$ cat src/rtl/cache_mem_arbiter.sv
// cache_mem_arbiter: round-robin sharing of one memory line port between I-cache and D-cache; perf counters built when CACHE_ARB_PERF_EN is defined
module cache_mem_arbiter #(
  parameter int ADDR_WIDTH = 16,
  parameter int LINE_WIDTH = 128
) (
  input  logic                  clk,
  input  logic                  reset_n,
  input  logic                  icache_read,
  input  logic [ADDR_WIDTH-1:0] icache_address,
  output logic [LINE_WIDTH-1:0] icache_rdata,
  output logic                  icache_resp,
  input  logic                  dcache_read,
  input  logic                  dcache_write,
  input  logic [ADDR_WIDTH-1:0] dcache_address,
  input  logic [LINE_WIDTH-1:0] dcache_wdata,
  output logic [LINE_WIDTH-1:0] dcache_rdata,
  output logic                  dcache_resp,
  output logic                  pmem_read,
  output logic                  pmem_write,
  output logic [ADDR_WIDTH-1:0] pmem_address,
  output logic [LINE_WIDTH-1:0] pmem_wdata,
  input  logic [LINE_WIDTH-1:0] pmem_rdata,
  input  logic                  pmem_resp,
  output logic [15:0]           perf_i_grants,
  output logic [15:0]           perf_d_grants,
  output logic [15:0]           perf_conflicts
);
  typedef enum logic [1:0] {IDLE, SERVE_I, SERVE_D} state_t;
  state_t                state;
  logic                  last_grant;
  logic                  is_write_q;
  logic [ADDR_WIDTH-1:0] addr_q;
  logic [LINE_WIDTH-1:0] wdata_q;
  logic                  i_req, d_req, grant, grant_d;
  assign i_req   = icache_read;
  assign d_req   = dcache_read | dcache_write;
  assign grant   = (state == IDLE) && (i_req || d_req);
  assign grant_d = d_req && (!i_req || !last_grant);
  // Arbitrate in IDLE, latch the winner's request, hold it until memory completes
  always_ff @(posedge clk or negedge reset_n) begin
    if (!reset_n) begin
      state      <= IDLE;
      last_grant <= 1'b0;
      is_write_q <= 1'b0;
      addr_q     <= '0;
      wdata_q    <= '0;
    end else if (state == IDLE) begin
      if (grant) begin
        state      <= grant_d ? SERVE_D : SERVE_I;
        last_grant <= grant_d;
        is_write_q <= grant_d && dcache_write;
        addr_q     <= grant_d ? dcache_address : icache_address;
        wdata_q    <= grant_d ? dcache_wdata : '0;
      end
    end else if (pmem_resp) begin
      state <= IDLE;
    end
  end
  assign pmem_read    = (state != IDLE) && !is_write_q;
  assign pmem_write   = (state != IDLE) && is_write_q;
  assign pmem_address = addr_q;
  assign pmem_wdata   = wdata_q;
  assign icache_resp  = (state == SERVE_I) && pmem_resp;
  assign dcache_resp  = (state == SERVE_D) && pmem_resp;
  assign icache_rdata = icache_resp ? pmem_rdata : '0;
  assign dcache_rdata = dcache_resp ? pmem_rdata : '0;
`ifdef CACHE_ARB_PERF_EN
  logic conflict;
  assign conflict = (state == IDLE) && i_req && d_req;
  // Saturating grant and contention counters, cleared only by reset
  always_ff @(posedge clk or negedge reset_n) begin
    if (!reset_n) begin
      perf_i_grants  <= '0;
      perf_d_grants  <= '0;
      perf_conflicts <= '0;
    end else begin
      if (grant && !grant_d && perf_i_grants != 16'hFFFF) perf_i_grants <= perf_i_grants + 16'd1;
      if (grant && grant_d && perf_d_grants != 16'hFFFF) perf_d_grants <= perf_d_grants + 16'd1;
      if (conflict && perf_conflicts != 16'hFFFF) perf_conflicts <= perf_conflicts + 16'd1;
    end
  end
`else
  assign perf_i_grants  = '0;
  assign perf_d_grants  = '0;
  assign perf_conflicts = '0;
`endif
endmodule

$ cat config.mk
export PLATFORM = ihp-sg13g2
export DESIGN_NAME = cache_mem_arbiter
export DESIGN_NICKNAME = d
export VERILOG_FILES = /design/src/rtl/cache_mem_arbiter.sv
export SDC_FILE = /design/constraint.sdc
export NUM_CORES = 1
export LEC_CHECK = 0
export ABC_AREA = 1
export BUFFER_PORTS_ARGS = -buffer_cell sg13g2_buf_2
export CAP_MARGIN = 25
export CORE_AREA = 20 20 232 235
export DETAILED_ROUTE_END_ITERATION = 16
export DIE_AREA = 0 0 252 255
export PLACE_DENSITY = 0.67
export SYNTH_ARGS = -nofsm -noshare
export SYNTH_HDL_FRONTEND = slang
export SYNTH_SLANG_ARGS = --single-unit
$ cat constraint.sdc
create_clock -name clk -period 1.1 [get_ports clk]
set_input_delay 0.055 -clock clk [delete_from_list [all_inputs] [get_ports clk]]
set_output_delay 0.055 -clock clk [all_outputs]
set_load 0.005 [all_outputs]
==> results of run 1 <==
==> cells in the final DEF (no fill, tap or decap), drive strengths merged, types with 16 or more instances in the layout <==
cell	instances
dfrbpq	148
nand2	167
buf	914
nand2b	16
inv	295
dlygate4sd3	161
o21ai	131
tielo	48
nand3	34
nor2	259
==> power by group through the flow <==
stage	combinational (mW)	clock (mW)	sequential [mW]
after floorplan	3.70	0	11.3
after global placement	8.40	0	11.4
after detailed placement	8.60	0	11.4
after CTS	10.1	6.31	11.4
after global routing	12.1	6.61	11.6
final	11.4	6.31	11.4
==> area by class of cell <==
class                      instances  area (um2)
fill                            2061       16300
timing repair buffer            1026       12300
sequential                       148        7250
multi-input combinational        610        5560
inverter                         283        1560
clock buffer                      49        1500
tie                               48         348
clock inverter                    12        65.3
==> worst max-delay path, cell delays in order (launching register included) <==
cell      delay, ns
dfrbpq_1       0.18
inv_2          0.03
nand3_1        0.13
buf_8          0.14
buf_16         0.08
buf_16         0.08
buf_2          0.10
nor2_2         0.09
buf_2          0.10
==> cells by family (layout without fill, tap and decap cells) <==
kind of cell,Yosys count,after routing,synth area share (%)
simple gates,477,477,24.2
compound gates,133,133,8.22
flops,148,148,49.2
buf+inv,399,1370,18.3
other cells,1,48,0.0492
==> layer usage <==
metal | vias up | global-route usage [%] | part of all wire, % | wire length (um)
Metal1 | 5412 | - | - | -
Metal2 | 5705 | 35.8 | 50 | 38100
Metal3 | 812 | 20.2 | 39 | 29400
Metal4 | 40 | 2.33 | 9.8 | 7410
Metal5 | - | 0.420 | 1.0 | 794
==> stage by stage <==
stage          std cells  hold WS [ns]
2_1_floorplan       1205         0.129
3_3_place_gp        1938         0.230
3_5_place_dp        1940         0.231
4_1_cts             2168       0.00805
5_1_grt             2176        0.0125
6_report            2176        0.0336
==> flip-flops by register name, summed over array words and instances (netlist names) <==
| register | flops |
|---|---|
| pmem_wdata | 128 |
| pmem_address | 16 |
| state | 2 |
| is_write_q | 1 |
| last_grant | 1 |
==> timing repair <==
item / 4_1_cts / 5_1_grt
endpoints found under the setup margin: 258 / 362
endpoints found under the hold margin: 147 / 0
hold buffers: 161 / 0
setup buffers: 6 / 11
pin swaps: 4 / 11
gates resized for setup: 211 / 178
==> how the worst min path moves through the flow <==
stage / startpoint / end / slack [ns] / cells after the start
after floorplan: pmem_resp / state[0]$_DFFE_PN0P_ / 0.13 / 1
after global placement: dcache_wdata[20] / pmem_wdata[20]$_DFFE_PN0P_ / 0.23 / 3
after detailed placement: dcache_wdata[6] / pmem_wdata[6]$_DFFE_PN0P_ / 0.23 / 3
after CTS: reset_n / pmem_address[8]$_DFFE_PN0P_ / 0.008 / 2
after global routing: reset_n / pmem_address[8]$_DFFE_PN0P_ / 0.01 / 2
final: reset_n / pmem_wdata[8]$_DFFE_PN0P_ / 0.03 / 2
==> results.json, run 1 <==
{
  "post-dp-hpwl_um": 55300,
  "synth_cell_types": 18,
  "synth_top_flop_cell": "dfrbpq_1",
  "layout_setup_ws_ns": -0.266,
  "floorplan.initialDensity_pct": 32.9,
  "final_area_um2": 28600,
  "drive_gt1_share_pct": 49.5,
  "setup_viol": 258,
  "rows": 56,
  "route.detailed.drc": 0,
  "cts_max_level": 5,
  "power_mw": 29.1,
  "drt_pass1_iterations": 5,
  "worst_pin_slew_ns": 0.259,
  "cp_max_fo": 8,
  "grt_antenna_before_repair": 0,
  "wl_per_cell_um": 34.8,
  "ff2ff_setup_slack_ns": 0.02,
  "vias_per_cell": 5.50,
  "comb_power_share_pct": 39.1,
  "cts-root-buf": "buf_8",
  "worstReg2RegEnd": "pmem_wdata[8]$_DFFE_PN0P_",
  "dieWidth_um": 252,
  "slew_headroom_pct": 89.7,
  "n_tap_cell": 0,
  "netlist.area_leader.share_pct": 49.2,
  "start_kind": "register",
  "setup_tns_ns": -44.94,
  "synth-seq-cells": 148,
  "cts_tree": "done",
  "cap_violations": 0,
  "synthTopCellsByArea": "dfrbpq_1 (49%), nor2_1 (13%), inv_1 (10%)",
  "cp-end-kind": "output pin",
  "clk_latency_ns": 0.37,
  "core-area_um2": 44800,
  "syn_area_um2": 14700,
  "outcome": "finished with violations",
  "max_freq_ghz": 0.732,
  "place_congestion": 0.750,
  "final_core_utilization_pct": 63.7,
  "rsz0062_at_grt": "yes",
  "ys_top_cells_by_count": "inv_1 (282), nor2_1 (259), nand2_1 (162)",
  "fanout_violations": 1,
  "p_int_mw": 20.7,
  "irDropWorstVdd_v": 0.0257,
  "synth_top_area_cell": "dfrbpq_1",
  "p_seq_share_pct": 39.3,
  "final_nets": 2460,
  "crit_type": "reg2out",
  "worst_ep_arrival_time_ns": 1.31,
  "path_clk_slew_ns": 0.03,
  "layout_min_cycle_time_ns": 1.37,
  "endpoint": "dcache_rdata[11]",
  "power_frac_clock_pct": 21.7,
  "io_pins": 746,
  "ant_nets": 0,
  "yosysSeqAreaShare_pct": 49.2,
  "synth_warnings": 1,
  "powerDensity_nw_per_um2": 1020,
  "worstPathRequired_ns": 1.04,
  "wirelength_um": 75700,
  "avgSynthCellArea_um2": 12.7,
  "min_period_over_period_pct": 124,
  "detail_route.iter0.violations": 892,
  "worstSetupStartpoint": "state[0]$_DFFE_PN0P_",
  "syn2layout_area_growth_pct": 93.7,
  "cts_buffers": 49,
  "drv_slew": 0,
  "hp-class": "in2async",
  "grt_pass1_wl_um": 99200,
  "p_sw_mw": 8.45,
  "violations": "max-fanout violations, negative setup slack",
  "overflow": 0,
  "leakagePower_nw": 1350,
  "grt_pass1_vias": 11200,
  "die_h_um": 255,
  "cts_buffer_depth": 3,
  "grt_max_degree": 17,
  "synth_most_common_cell": "inv_1",
  "ff2ff_path_depth": 9,
  "r2r_start": "state[0]$_DFFE_PN0P_",
  "dieArea_um2": 64300,
  "numPortBuffers": 697,
  "syn_inst": 1158,
  "p_sw_share_pct": 29.0,
  "via_count": 12000,
  "placed_cell_area_um2": 21800,
  "cts.sinks": 148,
  "hold_viol_final": 0,
  "place_ws_ns": -0.0686,
  "diodes": 0,
  "grt_usage_pct": 14.2,
  "fin_skew_ns": 0.00897
}
(Power assumes the default switching activity.)
==> inputs of run 2 (changes only) <==
==> config.mk (replaced) <==
export PLATFORM = ihp-sg13g2
export DESIGN_NAME = cache_mem_arbiter
export DESIGN_NICKNAME = d
export VERILOG_FILES = /design/src/rtl/cache_mem_arbiter.sv
export SDC_FILE = /design/constraint.sdc
export NUM_CORES = 1
export LEC_CHECK = 0
export BUFFER_PORTS_ARGS = -buffer_cell sg13g2_buf_2
export CAP_MARGIN = 25
export CORE_AREA = 20 20 238 241
export DETAILED_ROUTE_END_ITERATION = 16
export DIE_AREA = 0 0 258 261
export SKIP_LAST_GASP = 1
export SYNTH_ARGS = -nofsm -noshare
export SYNTH_HDL_FRONTEND = slang
export SYNTH_SLANG_ARGS = --single-unit
==> results.json, run 2 <==
{
  "outcome": "finished with violations",
  "violations": "max-fanout violations, negative setup slack",
  "floorplan.initialDensity_pct": 31.2,
  "synth_compound_area_share_pct": 8.13,
  "slowest_stage": "dfrbpq_2",
  "max_freq_ghz": 0.731,
  "syn_inst": 952,
  "setup_viol": 271,
  "regArea_um2": 7250,
  "n_tap_cell": 0,
  "grt_pass1_wl_um": 99900,
  "cts_buffer_depth": 3,
  "grt_usage_pct": 13.9,
  "irDropWorstVdd_v": 0.0372,
  "wl_per_cell_um": 37.9,
  "final_nets": 2269,
  "diodes": 0,
  "worstSetupStartpoint": "state[1]$_DFFE_PN0P_",
  "ant_nets": 0,
  "layout_setup_ws_ns": -0.268,
  "cts-root-buf": "buf_8",
  "layout_min_cycle_time_ns": 1.37,
  "worst_pin_slew_ns": 0.264,
  "start_kind": "register",
  "route.detailed.drc": 0,
  "worst_ep_arrival_time_ns": 1.60,
  "route.metal4.wl_um": 6320,
  "largest_reg_flops": 128,
  "synth_xor_area_share_pct": 0,
  "multi_input_area_um2": 5170,
  "worstPathRequired_ns": 1.33,
  "critical_path_buf_inv_count": 15,
  "synth_top_area_cell": "dfrbpq_1",
  "synth_warnings": 1,
  "cts.sinks": 148,
  "cp-end-kind": "register",
  "synth_most_common_cell": "and2_1",
  "synth_cell_types": 20,
  "wirelength_um": 75200,
  "drive_gt1_share_pct": 43.9,
  "fill_cells": 2389,
  "crit_top_cell": "buf_1",
  "ys_top_cells_by_count": "and2_1 (257), dfrbpq_1 (148), nand2_1 (134)",
  "fin_skew_ns": 0.0141,
  "worstReg2RegEnd": "state[1]$_DFFE_PN0P_",
  "detail_route.iter0.violations": 674,
  "ff2ff_path_depth": 16,
  "slew_headroom_pct": 89.5,
  "drv_slew": 0,
  "core-area_um2": 46800,
  "overflow": 0,
  "yosysSeqAreaShare_pct": 49.6,
  "clk_latency_ns": 0.37,
  "grt_pass1_vias": 10700,
  "metal3_length_um": 31500,
  "ff2ff_setup_slack_ns": -0.27,
  "fanout_violations": 1,
  "syn2layout_area_growth_pct": 88.6,
  "crit_type": "reg2reg",
  "vias_per_cell": 5.44,
  "cp_slowest_stage_delay_ns": 0.20,
  "synth-simple-area-share_pct": 23.2,
  "synth-seq-cells": 148,
  "leakagePower_nw": 1530,
  "path_cells": "inv_4 > buf_1 > buf_1 > buf_1 > buf_1 > buf_1 > buf_1 > buf_1 > buf_1 > buf_1 > buf_1 > buf_1 > buf_1 > buf_1 > buf_1 > o21ai_1",
  "via_count": 10800,
  "cts_buffers": 49,
  "die_h_um": 261,
  "io_pins": 746,
  "synth_mux_area_share_pct": 3.97,
  "grt_max_degree": 17,
  "final_core_utilization_pct": 58.8,
  "syn_area_um2": 14600,
  "dieArea_um2": 67300,
  "cp_top_family": "buffers and inverters",
  "r2r_start": "state[1]$_DFFE_PN0P_",
  "rows": 57,
  "most-common-layout-cells": "buf_2 (709), and2_1 (253), dlygate4sd3_1 (158)",
  "netlist.area_leader.share_pct": 49.6,
  "synthTopCellsByArea": "dfrbpq_1 (50%), and2_1 (16%), o21ai_1 (8.1%)",
  "endpoint": "state[1]$_DFFE_PN0P_",
  "cap_violations": 0,
  "min_period_over_period_pct": 124,
  "grt_antenna_before_repair": 0,
  "cts_max_level": 5,
  "cp_max_fo": 3,
  "numPortBuffers": 697,
  "rsz0062_at_grt": "yes",
  "place_congestion": 0.803,
  "synth_top_flop_cell": "dfrbpq_1",
  "post-dp-hpwl_um": 59500,
  "cts_tree": "done",
  "layout_commonest_cell": "buf_2",
  "hp-class": "in2reg",
  "cp.depth": 16,
  "hold_slack_ns": 0.0147,
  "hold_viol_final": 0,
  "avgSynthCellArea_um2": 15.3,
  "synth_comb_area_leader": "simple AND/OR/NAND/NOR gates",
  "powerDensity_nw_per_um2": 1060,
  "dieWidth_um": 258,
  "metal2_length_um": 36900,
  "path_clk_slew_ns": 0.03,
  "drt_pass1_iterations": 5
}
[run 2: changes by cell type in the layout (fill, tap and decap cells not counted), moves of 33 or more]
cell,previous run,this run
nand3_1,34,1
nor2_1,46,1
nor2_2,213,1
buf_8,64,102
inv_1,290,141
and2_1,0,253
[run 2: through the flow]
step                      power, mW  TNS (ns)  setup slack [ns]  cells  area, um2
final                          29.3    -40.39            -0.268   1985      27600
after global routing           30.5    -59.63            -0.353   1985      27600
after CTS                      28.3    -45.10            -0.229   1966      26900
after detailed placement       20.5    -0.496           -0.0508   1738      21500
after global placement         20.4   -0.0227          -0.00801   1738      21500
after floorplan                15.8         0             0.197    999      15000
[run 2: cell type report]
| class | count | area share (%) |
|---|---|---|
| Multi-Input combinational cell | 562 | 18.8 |
| Inverter | 130 | 2.59 |
| Timing Repair Buffer | 1036 | 45.4 |
| Sequential cell | 148 | 26.3 |
| Clock inverter | 12 | 0.237 |
| Clock buffer | 49 | 5.46 |
| Tie cell | 48 | 1.26 |
[run 2: worst min path at each step]
stage / start / to / slack, ns / cells after the start
after global routing: dcache_write / is_write_q$_DFFE_PN0P_ / 0.003 / 4
after global placement: pmem_resp / state[1]$_DFFE_PN0P_ / 0.22 / 2
after detailed placement: pmem_resp / state[1]$_DFFE_PN0P_ / 0.21 / 2
after floorplan: pmem_resp / state[1]$_DFFE_PN0P_ / 0.13 / 1
after CTS: dcache_address[9] / pmem_address[9]$_DFFE_PN0P_ / 0.003 / 3
final: dcache_write / is_write_q$_DFFE_PN0P_ / 0.01 / 4
[run 2: cells by family (layout without fill, tap and decap cells)]
logic type / Yosys count / after routing
muxes: 32 / 32
buffers and inverters: 241 / 1227
and+or+nand+nor: 399 / 399
DFF: 148 / 148
AOI/OAI and AO/OA: 131 / 131
other: 1 / 48
[run 2: timing repair]
action | in CTS | in global routing
resized for setup | 111 | 50
hold buffers | 158 | 0
pin swaps | 102 | 22
cloned | 0 | 0
endpoints found under the hold margin | 145 | 0
setup buffers | 11 | 21
setup endpoints to repair | 258 | 283
[run 2: worst min-delay path: stages]
cell	delay, ns
buf_2	0.06
buf_1	0.10
nand3_1	0.08
nand2_1	0.06
[run 2: layer usage]
| metal | GRT usage, % | share of wire, % | up-vias |
|---|---|---|---|
| Metal5 | 0.321 | 0.69 | - |
| Metal4 | 2.63 | 8.4 | 20 |
| Metal3 | 20.7 | 42 | 537 |
| Metal2 | 33.3 | 49 | 5276 |
| Metal1 | - | - | 4973 |
[run 2: power by group]
part	total (mW)	internal [mW]	switching (mW)
Clock	6.37	4.34	2.03
Combinational	11.5	6.34	5.19
Sequential	11.4	10.5	0.808
==> inputs of run 3 (changes only) <==
--- a/config.mk
+++ b/config.mk
@@ -8,6 +8,7 @@
 export BUFFER_PORTS_ARGS = -buffer_cell sg13g2_buf_2
 export CAP_MARGIN = 25
 export CORE_AREA = 20 20 238 241
+export CTS_BUF_LIST = sg13g2_buf_16
 export DETAILED_ROUTE_END_ITERATION = 16
 export DIE_AREA = 0 0 258 261
 export SKIP_LAST_GASP = 1
==> results.json, run 3 (synthesized netlist as in run 2, its figures left out) <==
{
  "cts.sinks": 148,
  "final_nets": 2234,
  "grt_pass1_wl_um": 99600,
  "start_kind": "register",
  "layout_commonest_cell": "buf_2",
  "cp_slowest_stage_delay_ns": 0.19,
  "layout_setup_ws_ns": -0.114,
  "cts_buffer_depth": 3,
  "path_cells": "inv_4 > buf_1 > buf_1 > buf_1 > buf_1 > buf_1 > buf_1 > buf_1 > buf_1 > buf_1 > buf_1 > buf_1 > buf_1 > o21ai_1",
  "dieWidth_um": 258,
  "route.detailed.drc": 0,
  "ant_nets": 0,
  "fanout_violations": 1,
  "cp_top_family": "buffers and inverters",
  "cp_max_fo": 3,
  "rows": 57,
  "grt_max_degree": 17,
  "floorplan.initialDensity_pct": 31.2,
  "slew_headroom_pct": 90.1,
  "final_area_um2": 27700,
  "largest_reg_flops": 128,
  "cp-end-kind": "register",
  "worstPathRequired_ns": 1.25,
  "grt_usage_pct": 13.9,
  "cts_max_level": 5,
  "syn2layout_area_growth_pct": 89.3,
  "wirelength_um": 75100,
  "cts-root-buf": "buf_16",
  "slowest_stage": "dfrbpq_2",
  "numPortBuffers": 697,
  "final_core_utilization_pct": 59.0,
  "n_tap_cell": 0,
  "crit_top_cell": "buf_1",
  "hold_viol_final": 0,
  "crit_type": "reg2reg",
  "placed_cell_area_um2": 21500,
  "grt_pass1_vias": 10600,
  "overflow": 0,
  "diodes": 0,
  "min_period_over_period_pct": 110,
  "vias_per_cell": 5.51,
  "cts_buffers": 49,
  "wl_per_cell_um": 38.5,
  "core-area_um2": 46800,
  "place_congestion": 0.803,
  "max_freq_ghz": 0.823,
  "detail_route.iter0.violations": 661,
  "most-common-layout-cells": "buf_2 (709), and2_1 (253), dfrbpq_1 (146)",
  "outcome": "finished with violations",
  "clk_latency_ns": 0.29,
  "cap_violations": 0,
  "setup_tns_ns": -12.79,
  "die_h_um": 261,
  "ff2ff_setup_slack_ns": -0.11,
  "path_clk_slew_ns": 0.02,
  "grt_antenna_before_repair": 0,
  "place_ws_ns": -0.0508,
  "io_pins": 746,
  "drv_slew": 0,
  "powerDensity_nw_per_um2": 1140,
  "drive_gt1_share_pct": 44.6,
  "layout_min_cycle_time_ns": 1.21,
  "fill_cells": 2359,
  "irDropWorstVdd_v": 0.0423,
  "post-dp-hpwl_um": 59500,
  "cts_tree": "done",
  "rsz0062_at_grt": "yes",
  "leakagePower_nw": 1540,
  "fin_skew_ns": 0.0153,
  "regArea_um2": 7250,
  "worst_pin_slew_ns": 0.249,
  "critical_path_buf_inv_count": 13,
  "setup_viol": 238,
  "hp-class": "in2reg",
  "worst_ep_arrival_time_ns": 1.36,
  "dieArea_um2": 67300,
  "multi_input_area_um2": 5170,
  "via_count": 10700,
  "violations": "max-fanout violations, negative setup slack",
  "drt_pass1_iterations": 4
}
[run 3: cell types whose count changed in the layout (fill, tap and decap cells not counted)]
cell | previous run | this run
buf_1 | 67 | 65
buf_16 | 45 | 77
buf_4 | 4 | 6
buf_8 | 102 | 65
dlygate4sd3_1 | 158 | 128
nand2_1 | 134 | 133
nand2_2 | 1 | 2
[run 3: metal layers]
layer / global-route usage [%] / wire [um] / vias up
Metal5: 0.321 / 500 / -
Metal4: 2.35 / 6090 / 16
Metal2: 33.7 / 36900 / 5261
Metal3: 20.7 / 31600 / 563
Metal1: - / - / 4909
[run 3: per-stage QoR]
step,std cells,power [mW],hold WS [ns]
floorplan,999,15.8,0.129
global placement,1738,20.4,0.217
detailed placement,1738,20.5,0.212
CTS,1936,30.8,0.00598
global route,1950,32.9,0.0271
finish,1950,31.6,0.0339
[run 3: path summary, 6_finish.rpt]
path / start / to / depth (start not counted)
setup reg to reg: state[1]$_DFFE_PN0P_ / state[1]$_DFFE_PN0P_ / 14
setup / recovery: state[1]$_DFFE_PN0P_ / state[1]$_DFFE_PN0P_ / 14
hold reg to reg: pmem_wdata[118]$_DFFE_PN0P_ / pmem_wdata[118]$_DFFE_PN0P_ / 2
min in group asynchronous: reset_n / pmem_wdata[74]$_DFFE_PN0P_ / 2
hold / removal: dcache_wdata[10] / pmem_wdata[10]$_DFFE_PN0P_ / 3
max in group asynchronous: reset_n / pmem_wdata[84]$_DFFE_PN0P_ / 3
[run 3: what timing repair did]
item / CTS / global route
endpoints found under the hold margin: 128 / 0
resized for setup: 109 / 47
setup endpoints to repair: 258 / 284
hold buffers: 128 / 0
pin swaps: 99 / 18
setup buffers: 11 / 16
[run 3: power by group]
group | internal (mW) | switching (mW)
logic | 6.16 | 5.18
registers | 10.6 | 0.825
clock network | 6.48 | 2.44
[run 3: area by class of cell]
type	instances	area share [%]
repair buffers	1001	43.0
flip-flops and latches	148	26.2
multi-input cells	562	18.7
clock buffers	49	8.04
inverters	130	2.58
tie cells	48	1.26
clock inverters	12	0.236
[run 3: worst reg2reg max path, stage by stage (launching register included)]
cell      delay, ns
dfrbpq_2       0.19
inv_4          0.03
buf_1          0.06
buf_1          0.06
buf_1          0.06
buf_1          0.06
buf_1          0.06
buf_1          0.06
buf_1          0.08
buf_1          0.08
buf_1          0.07
buf_1          0.07
buf_1          0.06
buf_1          0.06
o21ai_1        0.08
